==> src/rtl/coin_request_front.sv <==
// coin_request_front: collects coin pulses into a credit, latches a product
// selection and offers a purchase request to the vending core over a
// valid/ready handshake. Aborted transactions leave through a refund
// handshake. Every output is a flop.
// Optional feature: define COIN_TIMEOUT_EN to return the credit after
// TIMEOUT_CYCLES cycles of inactivity in COLLECT.
module coin_request_front #(
    parameter int unsigned MAX_CREDIT     = 99,
    parameter int unsigned TIMEOUT_CYCLES = 1000
) (
    input  logic       clk,
    input  logic       rst_n,
    input  logic       coin_valid,
    input  logic [1:0] coin_value,
    input  logic       sel_valid,
    input  logic [2:0] sel_type,
    input  logic [3:0] sel_amount,
    input  logic       cancel,
    input  logic       req_ready,
    input  logic       refund_ack,
    output logic       req_valid,
    output logic [6:0] customer_money,
    output logic [2:0] supply_type,
    output logic [3:0] customer_amount,
    output logic       refund_valid,
    output logic [6:0] refund_value,
    output logic       coin_reject,
    output logic [6:0] credit
);

    typedef enum logic [1:0] {IDLE, COLLECT, REQUEST, REFUND} state_t;

    state_t     state, state_n;
    logic [6:0] credit_n, money_n, refund_n;
    logic [2:0] type_n;
    logic [3:0] amount_n;
    logic       reject_n;
    logic [6:0] coin_amt;
    logic [7:0] coin_sum;
    logic       coin_fits;

`ifdef COIN_TIMEOUT_EN
    localparam int unsigned CW = $clog2(TIMEOUT_CYCLES + 1);
    localparam logic [CW-1:0] TO_LAST = CW'(TIMEOUT_CYCLES - 1);
    logic [CW-1:0] idle_cnt, idle_cnt_n;
`endif

    // Decode the coin code and check whether it fits under the credit ceiling.
    always_comb begin
        unique case (coin_value)
            2'b00:   coin_amt = 7'd1;
            2'b01:   coin_amt = 7'd2;
            2'b10:   coin_amt = 7'd5;
            default: coin_amt = 7'd10;
        endcase
        coin_sum  = {1'b0, credit} + {1'b0, coin_amt};
        coin_fits = (coin_sum <= 8'(MAX_CREDIT));
    end

    // Next-state and next-output logic; a coin is resolved before any
    // selection or cancel sampled in the same cycle.
    always_comb begin
        state_n  = state;
        credit_n = credit;
        money_n  = customer_money;
        type_n   = supply_type;
        amount_n = customer_amount;
        refund_n = refund_value;
        reject_n = 1'b0;
`ifdef COIN_TIMEOUT_EN
        idle_cnt_n = idle_cnt;
`endif
        unique case (state)
            IDLE: begin
                if (coin_valid) begin
                    if (coin_fits) begin
                        credit_n = coin_sum[6:0];
                        state_n  = COLLECT;
`ifdef COIN_TIMEOUT_EN
                        idle_cnt_n = '0;
`endif
                    end else begin
                        reject_n = 1'b1;
                    end
                end
            end
            COLLECT: begin
                if (coin_valid) begin
                    if (coin_fits) credit_n = coin_sum[6:0];
                    else           reject_n = 1'b1;
`ifdef COIN_TIMEOUT_EN
                    idle_cnt_n = '0;
`endif
                end
                if (cancel) begin
                    state_n  = REFUND;
                    refund_n = credit_n;
                end else if (sel_valid && sel_amount != 4'd0) begin
                    state_n  = REQUEST;
                    money_n  = credit_n;
                    type_n   = sel_type;
                    amount_n = sel_amount;
                end
`ifdef COIN_TIMEOUT_EN
                else if (!coin_valid) begin
                    if (idle_cnt == TO_LAST) begin
                        state_n  = REFUND;
                        refund_n = credit;
                    end else begin
                        idle_cnt_n = idle_cnt + 1'b1;
                    end
                end
`endif
            end
            REQUEST: begin
                reject_n = coin_valid;
                if (req_ready) begin
                    state_n  = IDLE;
                    credit_n = '0;
                    money_n  = '0;
                end
            end
            REFUND: begin
                reject_n = coin_valid;
                if (refund_ack) begin
                    state_n  = IDLE;
                    credit_n = '0;
                    refund_n = '0;
                end
            end
            default: state_n = IDLE;
        endcase
    end

    // State and registered outputs; valids are decoded from the next state
    // so they rise together with the state change.
    always_ff @(posedge clk or negedge rst_n) begin
        if (!rst_n) begin
            state           <= IDLE;
            credit          <= '0;
            customer_money  <= '0;
            supply_type     <= '0;
            customer_amount <= '0;
            refund_value    <= '0;
            coin_reject     <= 1'b0;
            req_valid       <= 1'b0;
            refund_valid    <= 1'b0;
        end else begin
            state           <= state_n;
            credit          <= credit_n;
            customer_money  <= money_n;
            supply_type     <= type_n;
            customer_amount <= amount_n;
            refund_value    <= refund_n;
            coin_reject     <= reject_n;
            req_valid       <= (state_n == REQUEST);
            refund_valid    <= (state_n == REFUND);
        end
    end

`ifdef COIN_TIMEOUT_EN
    // Inactivity counter for the COLLECT timeout.
    always_ff @(posedge clk or negedge rst_n) begin
        if (!rst_n) idle_cnt <= '0;
        else        idle_cnt <= idle_cnt_n;
    end
`endif

endmodule
==> config.mk <==
export PLATFORM = asap7
export DESIGN_NAME = coin_request_front
export DESIGN_NICKNAME = d
export VERILOG_FILES = /design/src/rtl/coin_request_front.sv
export SDC_FILE = /design/constraint.sdc
export NUM_CORES = 1
export LEC_CHECK = 0
export ABC_CLOCK_PERIOD_IN_PS = 550
export BUFFER_PORTS_ARGS = -buffer_cell BUFx2_ASAP7_75t_R
export CORE_ASPECT_RATIO = 0.75
export CORE_UTILIZATION = 50
export CORNER = BC
export CTS_CLUSTER_DIAMETER = 30
export DETAILED_ROUTE_END_ITERATION = 10
export PLACE_DENSITY = 0.75
export SLEW_MARGIN = 40
export SYNTH_ARGS = -nofsm -noshare
export SYNTH_HDL_FRONTEND = slang
export SYNTH_SLANG_ARGS = --single-unit
==> constraint.sdc <==
# times in ps, capacitances in fF
create_clock -name clk -period 550 [get_ports clk]
set_input_delay 0 -clock clk [delete_from_list [all_inputs] [get_ports clk]]
set_output_delay 0 -clock clk [all_outputs]
set_load 2 [all_outputs]
# After elaboration in Yosys (flattened, before gate mapping)
# Cells that the tools add are included.
word_totals:
  reg_bits: 33
  input_bits: 16
  output_inout_bits: 31
  elab_cells: 57
op_classes:
  n_addsub: 1
  n_lt_le_gt_ge: 1
  n_eq_ne: 12
  mux: 21
  bitwise_logic: 1
  reduce_logical: 12
op_table:
  columns: ["op", "count"]
  rows:
  - ["7-bit 2-to-1 mux", 7]
  - ["7-bit case mux with 2 select lines", 2]
  - ["7-bit case mux with 3 select lines", 1]
  - ["2-bit 2-to-1 mux", 6]
  - ["4-bit case mux with 3 select lines", 1]
  - ["2-bit equality test (second input constant)", 5]
  - ["2-bit != test (second input constant)", 5]
  - ["7-bit by 7-bit adder with 8-bit output", 1]
  - ["8-bit by 7-bit <= comparator with 1-bit output (second input constant)", 1]
  - ["2-bit case mux with 4 select lines", 1]
  - ["3-bit AND reduction", 2]
  - ["2-bit by 1-bit equality test with 1-bit output (second input constant)", 2]
  - ["2-bit zero test", 2]
  - ["4-bit AND reduction", 1]
  - ["2-bit nonzero test", 2]
  - ["4-bit nonzero test", 1]
  - ["2-bit OR reduction", 2]
  - ["1-bit 2-to-1 mux", 2]
  - ["1-bit case mux with 2 select lines", 1]
  - ["2-bit AND reduction", 1]
  - ["1-bit logical AND", 1]
  - ["1-bit inverter", 1]

# Longest topological paths before layout
# Gate-level depths: netlist of run 1.
logic_depth:
  ltp_word: 9
  depth_mapped: 11

# Worst setup path after synthesis of run 1
# No wires, ideal clock.
synth_path:
  path_kind: "register to register"
  start: "register credit[0]"
  end: "register refund_value[0]"
  arrival_time_ps: 274.9
  required_time_ps: 544.3
  setup_slack_ps: 269.4
  path_stages_with_launch: 9
  n_path_buf: 0
  period_less_slack_ps: 280.6
  cell_sequence: "DFFASRHQNx1 > NAND2x1 > AND2x2 > FAx1 > AND3x1 > AO221x2 > AO32x2 > XNOR2x1 > AO32x1"
synth_via:
  elab_chain_len: 6
synth_lines:
  columns: ["item", "line", "source"]
  rows:
  - ["from (decl)", "28", "output logic [6:0] credit"]
  - ["from (signal assigned)", "150", "credit <= credit_n;"]
  - ["7-bit by 7-bit adder with 8-bit output", "56", "coin_sum = {1'b0, credit} + {1'b0, coin_amt};"]
  - ["8-bit by 7-bit <= comparator with 1-bit output", "57", "coin_fits = (coin_sum <= 8'(MAX_CREDIT));"]
  - ["7-bit 2-to-1 mux", null, null]
  - ["7-bit 2-to-1 mux *", null, null]
  - ["7-bit 2-to-1 mux *", "95", "if (cancel) begin"]
  - ["7-bit case mux with 2 select lines *", "73", "unique case (state)"]
  - ["to (signal assigned)", "154", "refund_value <= refund_n;"]
  - ["to (decl)", "26", "output logic [6:0] refund_value,"]
# Every way passes the cells marked *; elsewhere a longest branch is shown, timed or not. The select of a mux whose other input is x is not followed.
# A chain may end at the register's enable or synchronous reset.

# Final worst setup path of run 1
# Ends and elaborated chain as after synthesis.

==> results.toml, run 1 <==
[job]
maxCapViolations = 0

[sta]
setup_viol = 0
setup_ws_ps = 248
fin_crit_ps = 302
hold_ws_ps = 1.34
fin_crit_sh_pct = 55.0
setup_tns_ps = 0
maxSlewViolCount = 0
clock_skew_ps = 2.52
hold_viol = 0
tightest_slew_ps = 108
rsz0062_at_grt = "no"
slew_headroom_pct = 66.2
max_freq_ghz = 3.31

[cells_and_area]
final_cells = 352
final_util_pct = 68.0
antenna-diode-count = 0
multi_input_area_um2 = 12.3
area_delta_synth_final_pct = 31.4
fillers = 291
seq_area_um2 = 12.5
drive_gt1_share_pct = 37.9
layout.nets = 322

[clock_tree]
clockRootBuffer = "BUFx2"
clock_sinks = 33
postCtsSetupBuffers = 0
clk_pin_slew_ps = 21
post_cts_resized = 0
htreeDepth = 2
clock_path_buffers = 2
cts-buffers-inserted = 5
cts_tree = "built"
clock_latency_ps = 37

[drt]
drtIter0Drc = 99
vias = 2230
wl_per_cell_um = 1.61
first_pass_iters = 4
via_per_inst = 6.34
final_antenna_net_count = 0
drt-total-wl_um = 567
drc_errors = 0

[logic_synthesis]
synth_ff_type = "DFFASRHQNx1"
syn_area_per_cell_um2 = 0.137
synth.yosys.seq_area_share_pct = 46.0
synth_seq_cells = 33
synth.cell_area_um2 = 27.2
postSynthCellCount = 199
ys_warn_count = 1
synth_cell_types = 31
synthArstFlopShare_pct = 100

[setup_path]
r2r_slack_ps = 248
worst-endpoint-required_ps = 584
timing.rr.end = "refund_value[0]"
worstPathArrival_ps = 336
reg2reg_depth = 8
critPathCaptureType = "flop"
critPathKind = "reg -> reg"
start_kind = "flop"
r2r_start = "credit[0]"
path_max_fanout = 5

[placed_design]
portBuffers = 46
place_inst = 316
dp.final_hpwl_um = 417
dp_worst_setup_slack_ps = 253
gp_congestion = 0.507

[floorplan]
die_area_um2 = 88.2
core_um2 = 52.6
initial_core_util_pct = 51.7
rows = 23
ios = 47
die_w_um = 10.5
die_height_um = 8.39

[power]
peakVddDrop_mv = 5.00
internal_power_uw = 289
p_clk_share_pct = 14.4
switching_power_uw = 199
swShare_pct = 40.8
pwr-share-comb_pct = 51.2
powerDensity_nw_per_um2 = 13600
pwr-share-seq_pct = 34.4
p_leak_uw = 0.0166

[grt]
grt_pass1_vias = 2063
grt_pass1_wl_um = 919
gr-total-overflow = 0
grt_max_degree = 34
grt_usage_pct = 8.14

[outcome]
status = "complete, no violations"

[min_path]
worstHoldEndpoint = "state[1]"
worstHoldStart = "sel_valid"
holdCritPathClass = "in -> reg"
min_path_cells = 4
per-layer routing:
| layer | vias to the layer above | wire, µm | GRT usage (%) |
|---|---|---|---|
| M4 | 30 | 65 | 3.15 |
| M2 | 1195 | 215 | 19.2 |
| M1 | 844 | - | - |
| M5 | 0 | 20 | 2.00 |
| M7 | - | 0 | 0 |
| M6 | 0 | 0 | 0 |
| M3 | 161 | 266 | 15.6 |
timing repair:
action,CTS,global route
endpoints found under the hold margin,51,2
endpoints found under the setup margin,0,0
hold buffers,27,1
through the flow:
step | cell area (µm²) | total power [µW]
finish | 35.8 | 488
global route | 35.8 | 505
CTS | 35.7 | 488
detailed placement | 32.8 | 415
global placement | 32.8 | 414
floorplan | 28.6 | 350
final cells by class:
class                   count  area share, %
inverters                  42           5.18
flip-flops and latches     33           35.0
multi-input cells         116           34.4
repair buffers             74           15.1
well taps                  46           3.75
clock buffers               8           2.65
tie cells                  33           4.03
power by group through the flow:
stage / Sequential [µW] / Combinational (µW) / Clock [µW]
global route: 170 / 262 / 73.2
floorplan: 153 / 197 / 0
CTS: 167 / 250 / 70.8
detailed placement: 170 / 245 / 0
finish: 168 / 250 / 70.2
global placement: 170 / 244 / 0
flip-flops by register name, summed over array words and instances, names as in the netlist:
| name | cells |
|---|---|
| state | 2 |
| customer_money | 7 |
| refund_value | 7 |
| supply_type | 3 |
| customer_amount | 4 |
| req_valid | 1 |
| credit | 7 |
| coin_reject | 1 |
| refund_valid | 1 |
cells in the mapped netlist (all sizes together), types with 4 or more instances:
cell type  count  area, µm²
AND2          17       1.49
AND3           9      0.787
AO21          18       1.57
AO221          5      0.744
AO32           7      0.831
BUF            7      0.525
DFFASRHQN     33       12.5
INV           42       1.85
NAND2         11      0.962
NOR2           4      0.350
OA21           4      0.408
OA211          5      0.583
OAI22          7       1.02
OR4            4      0.408
XNOR2          4      0.700
logic make-up (layout without fill, tap and decap cells):
| kind of cell | after synthesis | after routing | share of synthesized area (%) |
|---|---|---|---|
| compound gates | 56 | 56 | 23.7 |
| simple gates | 55 | 55 | 18.2 |
| buf+inv | 49 | 124 | 8.73 |
| flops | 33 | 33 | 46.0 |
| xor+xnor | 4 | 4 | 2.57 |
| fa+ha+maj | 1 | 1 | 0.750 |
| other cells | 1 | 33 | 0.161 |
placed cells by master (no fill, tap or decap), drive strengths merged:
cell type  count
BUF           82
INV           42
DFFASRHQN     33
TIEHI         33
AO21          18
AND2          17
NAND2         11
AND3           9
OAI22          7
AO32           7
OA211          5
AO221          5
OA21           4
NOR2           4
XNOR2          4
OR4            4
OR2            3
OR3            3
OAI21          3
AND4           3
AO22           3
AOI21          2
OA33           1
AOI22          1
AND5           1
FA             1
worst max-delay path by stage:
stage,start,end,slack (ps)
floorplan,credit[0],refund_value[0],269
global placement,credit[0],refund_value[0],257
detailed placement,credit[0],refund_value[0],253
CTS,credit[0],refund_value[0],250
global route,credit[0],refund_value[0],240
finish,credit[0],refund_value[0],248
critical path, stage by stage, from the launching register on:
cell         delay (ps)
DFFASRHQNx1          58
NAND2x1              21
AND2x2               20
FAx1                 68
AND3x1               26
AO221x2              31
AO32x2               33
XNOR2x1              18
AO32x1               24
Power figures use the tool's default switching activity.
==> inputs of run 2 (changes only) <==
Settings changed: ABC_CLOCK_PERIOD_IN_PS 550 to 250, CORE_UTILIZATION 50 to 49, PLACE_DENSITY 0.75 to 0.77.
Clock period 550 ps to 250 ps, I/O delays scaled along.
==> run 2 against run 1 <==
- global-route usage rose by 0.23 points
- sequential share of layout area fell by 1.3 points
- sequential cell count did not move
- critical path type unchanged
- wire length rose by 5.5%
- sequential power rose by 100%
- combinational power rose to 2.7 times the previous value
- cell count rose by 4.3%
- non-clock buffer count rose by 15
- setup slack got worse by 260 ps
- clock power rose by 120%
- critical endpoint unchanged
- the flow now finishes with violations (negative hold slack, negative setup slack)
- first-iteration DRC count fell by 54%
==> results.toml, run 2 (synthesis gave the netlist of run 1 again) <==
[outcome]
status = "complete, but fails checks"
violations = "negative hold slack, negative setup slack"

[grt]
gr-total-overflow = 0
grt_usage_pct = 8.38
grt_max_degree = 34
grt_pass1_wl_um = 955
grt_pass1_vias = 2087

[sta]
setup_viol = 15
max_freq_ghz = 3.85
setup_ws_ps = -9.68
hold_ws_ps = -3.76
hold_viol = 3
slew_headroom_pct = 64.7
fin_crit_ps = 260
rsz0062_at_grt = "yes"
fin_crit_sh_pct = 104
maxSlewViolCount = 0
setup_tns_ps = -59.3
tightest_slew_ps = 113
clock_skew_ps = 3.06

[cells_and_area]
final_common_cell = "BUFx2"
layout_common_cells = "BUFx2 (80), INVx1 (40), DFFASRHQNx1 (33), TIEHIx1 (33)"
stdcell_area_um2 = 37.2
drive_gt1_share_pct = 42.1
area_delta_synth_final_pct = 36.5
antenna-diode-count = 0
final_cells = 367
layout.nets = 337
largestRegisters = "credit x7, customer_money x7, refund_value x7"

[drt]
drt-total-wl_um = 598
via_per_inst = 6.41
drc_errors = 0
final_antenna_net_count = 0
wl_per_cell_um = 1.63
vias = 2354
drtIter0Drc = 46
first_pass_iters = 2

[floorplan]
rows = 23
core_um2 = 53.0
initial_core_util_pct = 51.4
ios = 47
die_w_um = 10.6
die_area_um2 = 89.7
die_height_um = 8.46

[min_path]
holdCritPathClass = "in -> async"

[power]
p_leak_uw = 0.0180
peakVddDrop_mv = 11.6
powerDensity_nw_per_um2 = 31100

[placed_design]
gp_congestion = 0.532
portBuffers = 46
placed_cell_area_um2 = 33.8
place_inst = 327
dp.final_hpwl_um = 439

[clock_tree]
clockRootBuffer = "BUFx2"
htreeDepth = 2
cts_tree = "built"
clock_path_buffers = 2
cts-buffers-inserted = 5
clock_sinks = 33
clk_pin_slew_ps = 23
clock_latency_ps = 37

[setup_path]
path_max_fanout = 4
start_kind = "flop"
worstPathArrival_ps = 285
critPathKind = "reg -> reg"
critPathCaptureType = "flop"
worst-endpoint-required_ps = 275

[job]
maxCapViolations = 0
[run 2: changes by cell type in the layout (fill, tap and decap cells not counted), sizes merged]
cell / delta
BUF: +15
[run 2: critical path, stage by stage (launching register included)]
cell and delay, ps:
DFFASRHQNx1 47, NAND2x1 13, AND2x2 17, FAx1 17
XNOR2x1 22, XNOR2x1 20, AND3x1 17, AO221x2 30
AO32x2 32, XNOR2x1 12, AO32x1 20
[run 2: layer usage]
metal | wire length, µm | global-route usage, %
M5 | 23 | 2.46
M7 | 0 | 0
M2 | 214 | 19.6
M4 | 89 | 4.16
M3 | 271 | 15.1
M6 | 0 | 0
[run 2: layout make-up]
cell class,count,area (µm²)
repair buffers,89,6.71
fillers,290,15.8
clock buffers,8,0.904
tie cells,33,1.44
inverters,42,1.87
well taps,46,1.34
multi-input cells,116,12.4
flip-flops and latches,33,12.5
[run 2: per-stage QoR]
step / util [%] / setup slack (ps) / total power, µW
6_report: 70.1 / -9.68 / 1160
2_1_floorplan: - / -26.9 / 772
3_5_place_dp: 63.8 / -10.5 / 962
3_3_place_gp: 63.8 / -5.58 / 956
5_1_grt: 70.1 / -17.3 / 1190
4_1_cts: 69.8 / -7.55 / 1150
[run 2: power breakdown]
part | total, µW | switching [µW] | leakage (µW) | internal, µW
clock network | 151 | 65.1 | 0.000718 | 85.7
registers | 337 | 46.5 | 0.00358 | 291
logic | 669 | 349 | 0.0137 | 320
total | 1160 | 461 | 0.0180 | 697
[run 2: timing repair]
item | 4_1_cts | 5_1_grt
pin swaps | 4 | 5
endpoints found under the hold margin | 51 | 1
resized for setup | 2 | 1
endpoints found under the setup margin | 13 | 17
hold buffers | 27 | 1
setup buffers | 3 | 1
[run 2: worst paths after layout]
kind	cells after the start	slack (ps)	endpoint	startpoint
max reg2reg	10	-10	refund_value[0]	credit[0]
max	10	-10	refund_value[0]	credit[0]
min	3	-4	supply_type[0]	rst_n
min in group clk	4	2	state[1]	sel_valid
min reg2reg	1	39	customer_money[6]	customer_money[6]
max in group asynchronous	3	223	credit[0]	rst_n
==> inputs of run 3 (changes only) <==
Settings changed: ABC_CLOCK_PERIOD_IN_PS 250 to 330, CORE_UTILIZATION 49 to 50, PLACE_DENSITY 0.77 to 0.75.
Clock period 250 ps to 330 ps, I/O delays scaled along.
==> run 3 against run 2 <==
- the flow now finishes without violations
- via count fell by 5.2%
- first-iteration DRC count is 20% higher
- count of clock-buffer cells in the layout fell by 1
- combinational power down 37%
- non-clock buffer count shrank 13
- utilization down 2.4 points
- power shrank 32%
- die area shrank 1.6%
- register-to-register slack improved by 51 ps
- sequential share of layout area rose by 1.4 points
==> results.toml, run 3 (synthesis gave the netlist of run 1 again) <==
[setup_path]
slowest_delay_ps = 58
crit_top_cell = "XNOR2x1"
start_kind = "flop"
worst-endpoint-required_ps = 363
critPathBufInv = 0
critPathKind = "reg -> reg"
path_cells = "NAND2x1 > AND2x2 > FAx1 > XNOR2x1 > XNOR2x1 > AND3x1 > AO221x2 > AO32x2 > XNOR2x1 > AO32x1"
crit_slowest_cell = "DFFASRHQNx1"
path_max_fanout = 5
critPathCaptureType = "flop"
crit_family = "compound AO/OA/AOI/OAI gates"
worstPathArrival_ps = 323

[sta]
clock_skew_ps = 3.10
setup_tns_ps = 0
setup_viol = 0
fin_crit_ps = 289
slew_headroom_pct = 67.1
max_freq_ghz = 3.46
maxSlewViolCount = 0
fin_crit_sh_pct = 87.6
hold_viol = 0
tightest_slew_ps = 105
hold_ws_ps = 2.17
rsz0062_at_grt = "no"

[floorplan]
ios = 47
rows = 23
initial_core_util_pct = 51.7
die_w_um = 10.5
core_um2 = 52.6
die_area_um2 = 88.2
die_height_um = 8.39

[cells_and_area]
multi_input_area_um2 = 12.3
fillers = 296
seq_area_um2 = 12.5
antenna-diode-count = 0
largestRegisters = "credit x7, customer_money x7, refund_value x7"
final_util_pct = 67.8
layout.nets = 324
stdcell_area_um2 = 35.7
layout_common_cells = "BUFx2 (81), INVx1 (41), DFFASRHQNx1 (33), TIEHIx1 (33), AO21x1 (18)"
drive_gt1_share_pct = 38.3
area_delta_synth_final_pct = 31.1
final_common_cell = "BUFx2"

[grt]
grt_pass1_vias = 2105
grt_max_degree = 34
grt_usage_pct = 8.53
grt_pass1_wl_um = 947
gr-total-overflow = 0

[drt]
first_pass_iters = 3
drt-total-wl_um = 578
final_antenna_net_count = 0
vias = 2231
via_per_inst = 6.30
drc_errors = 0
wl_per_cell_um = 1.63
drtIter0Drc = 55

[power]
internal_power_uw = 458
powerDensity_nw_per_um2 = 22200
p_leak_uw = 0.0165
swShare_pct = 42.1
switching_power_uw = 333
peakVddDrop_mv = 8.27
finalPower_uw = 791
pwr-share-comb_pct = 53.5
pwr-share-seq_pct = 35.3
p_clk_share_pct = 11.2

[clock_tree]
cts-buffers-inserted = 5
postCtsSetupBuffers = 0
clock_sinks = 33
htreeDepth = 2
clk_pin_slew_ps = 21
cts_tree = "built"
clock_latency_ps = 37
clockRootBuffer = "BUFx2"
clock_path_buffers = 2

[min_path]
holdCritPathClass = "in -> reg"

[job]
maxCapViolations = 0

[outcome]
status = "complete, no violations"

[placed_design]
portBuffers = 46
placed_cell_area_um2 = 32.9
dp.final_hpwl_um = 428
gp_congestion = 0.514
run 3: power by group through the flow:
| stage | Combinational (µW) | Sequential, µW | Clock (µW) |
|---|---|---|---|
| 2_1_floorplan | 328 | 255 | 0 |
| 3_3_place_gp | 412 | 283 | 0 |
| 3_5_place_dp | 414 | 283 | 0 |
| 4_1_cts | 424 | 279 | 90.4 |
| 5_1_grt | 444 | 284 | 93.7 |
| 6_report | 423 | 279 | 88.8 |
run 3: layer usage:
layer	vias up	track usage [%]	routed length (µm)	share of wire, %
M1	849	-	-	-
M2	1180	19.1	208	36
M3	167	16.3	265	46
M4	35	3.56	74	13
M5	0	3.15	29	5.0
M6	0	0	0	0
M7	-	0	0	0
run 3: final timing paths:
check / cells past startpoint / to / from / slack (ps)
setup / recovery: 10 / refund_value[0] / credit[0] / 41
hold / removal: 4 / state[1] / sel_valid / 2
max in group asynchronous: 4 / credit[1] / rst_n / 294
min in group asynchronous: 4 / supply_type[1] / rst_n / 10
setup reg to reg: 10 / refund_value[0] / credit[0] / 41
hold reg to reg: 1 / customer_money[6] / customer_money[6] / 39
run 3: final cells by class:
cell class / count / area share [%]
clock inverter: 1 / 0.204
tap: 46 / 3.76
clock buffer: 7 / 1.72
multi-input combinational: 116 / 34.5
timing repair buffer: 76 / 15.6
inverter: 42 / 5.19
tie: 33 / 4.05
sequential: 33 / 35.1
run 3: repair_timing:
action / CTS / global route
hold buffers: 28 / 1
hold endpoints to repair: 51 / 1
gates resized for setup: 0 / 0
run 3: per-stage QoR:
stage	setup WS, ps	instances
2_1_floorplan	49.4	231
3_3_place_gp	48.7	317
3_5_place_dp	45.0	317
4_1_cts	40.7	353
5_1_grt	30.5	354
6_report	40.9	354
run 3: worst register-to-register path: stages, from the launching register on:
cell and delay [ps]:
DFFASRHQNx1 58, NAND2x1 21, AND2x2 20, FAx1 17, XNOR2x1 22, XNOR2x1 24
AND3x1 19, AO221x2 31, AO32x2 33, XNOR2x1 18, AO32x1 24
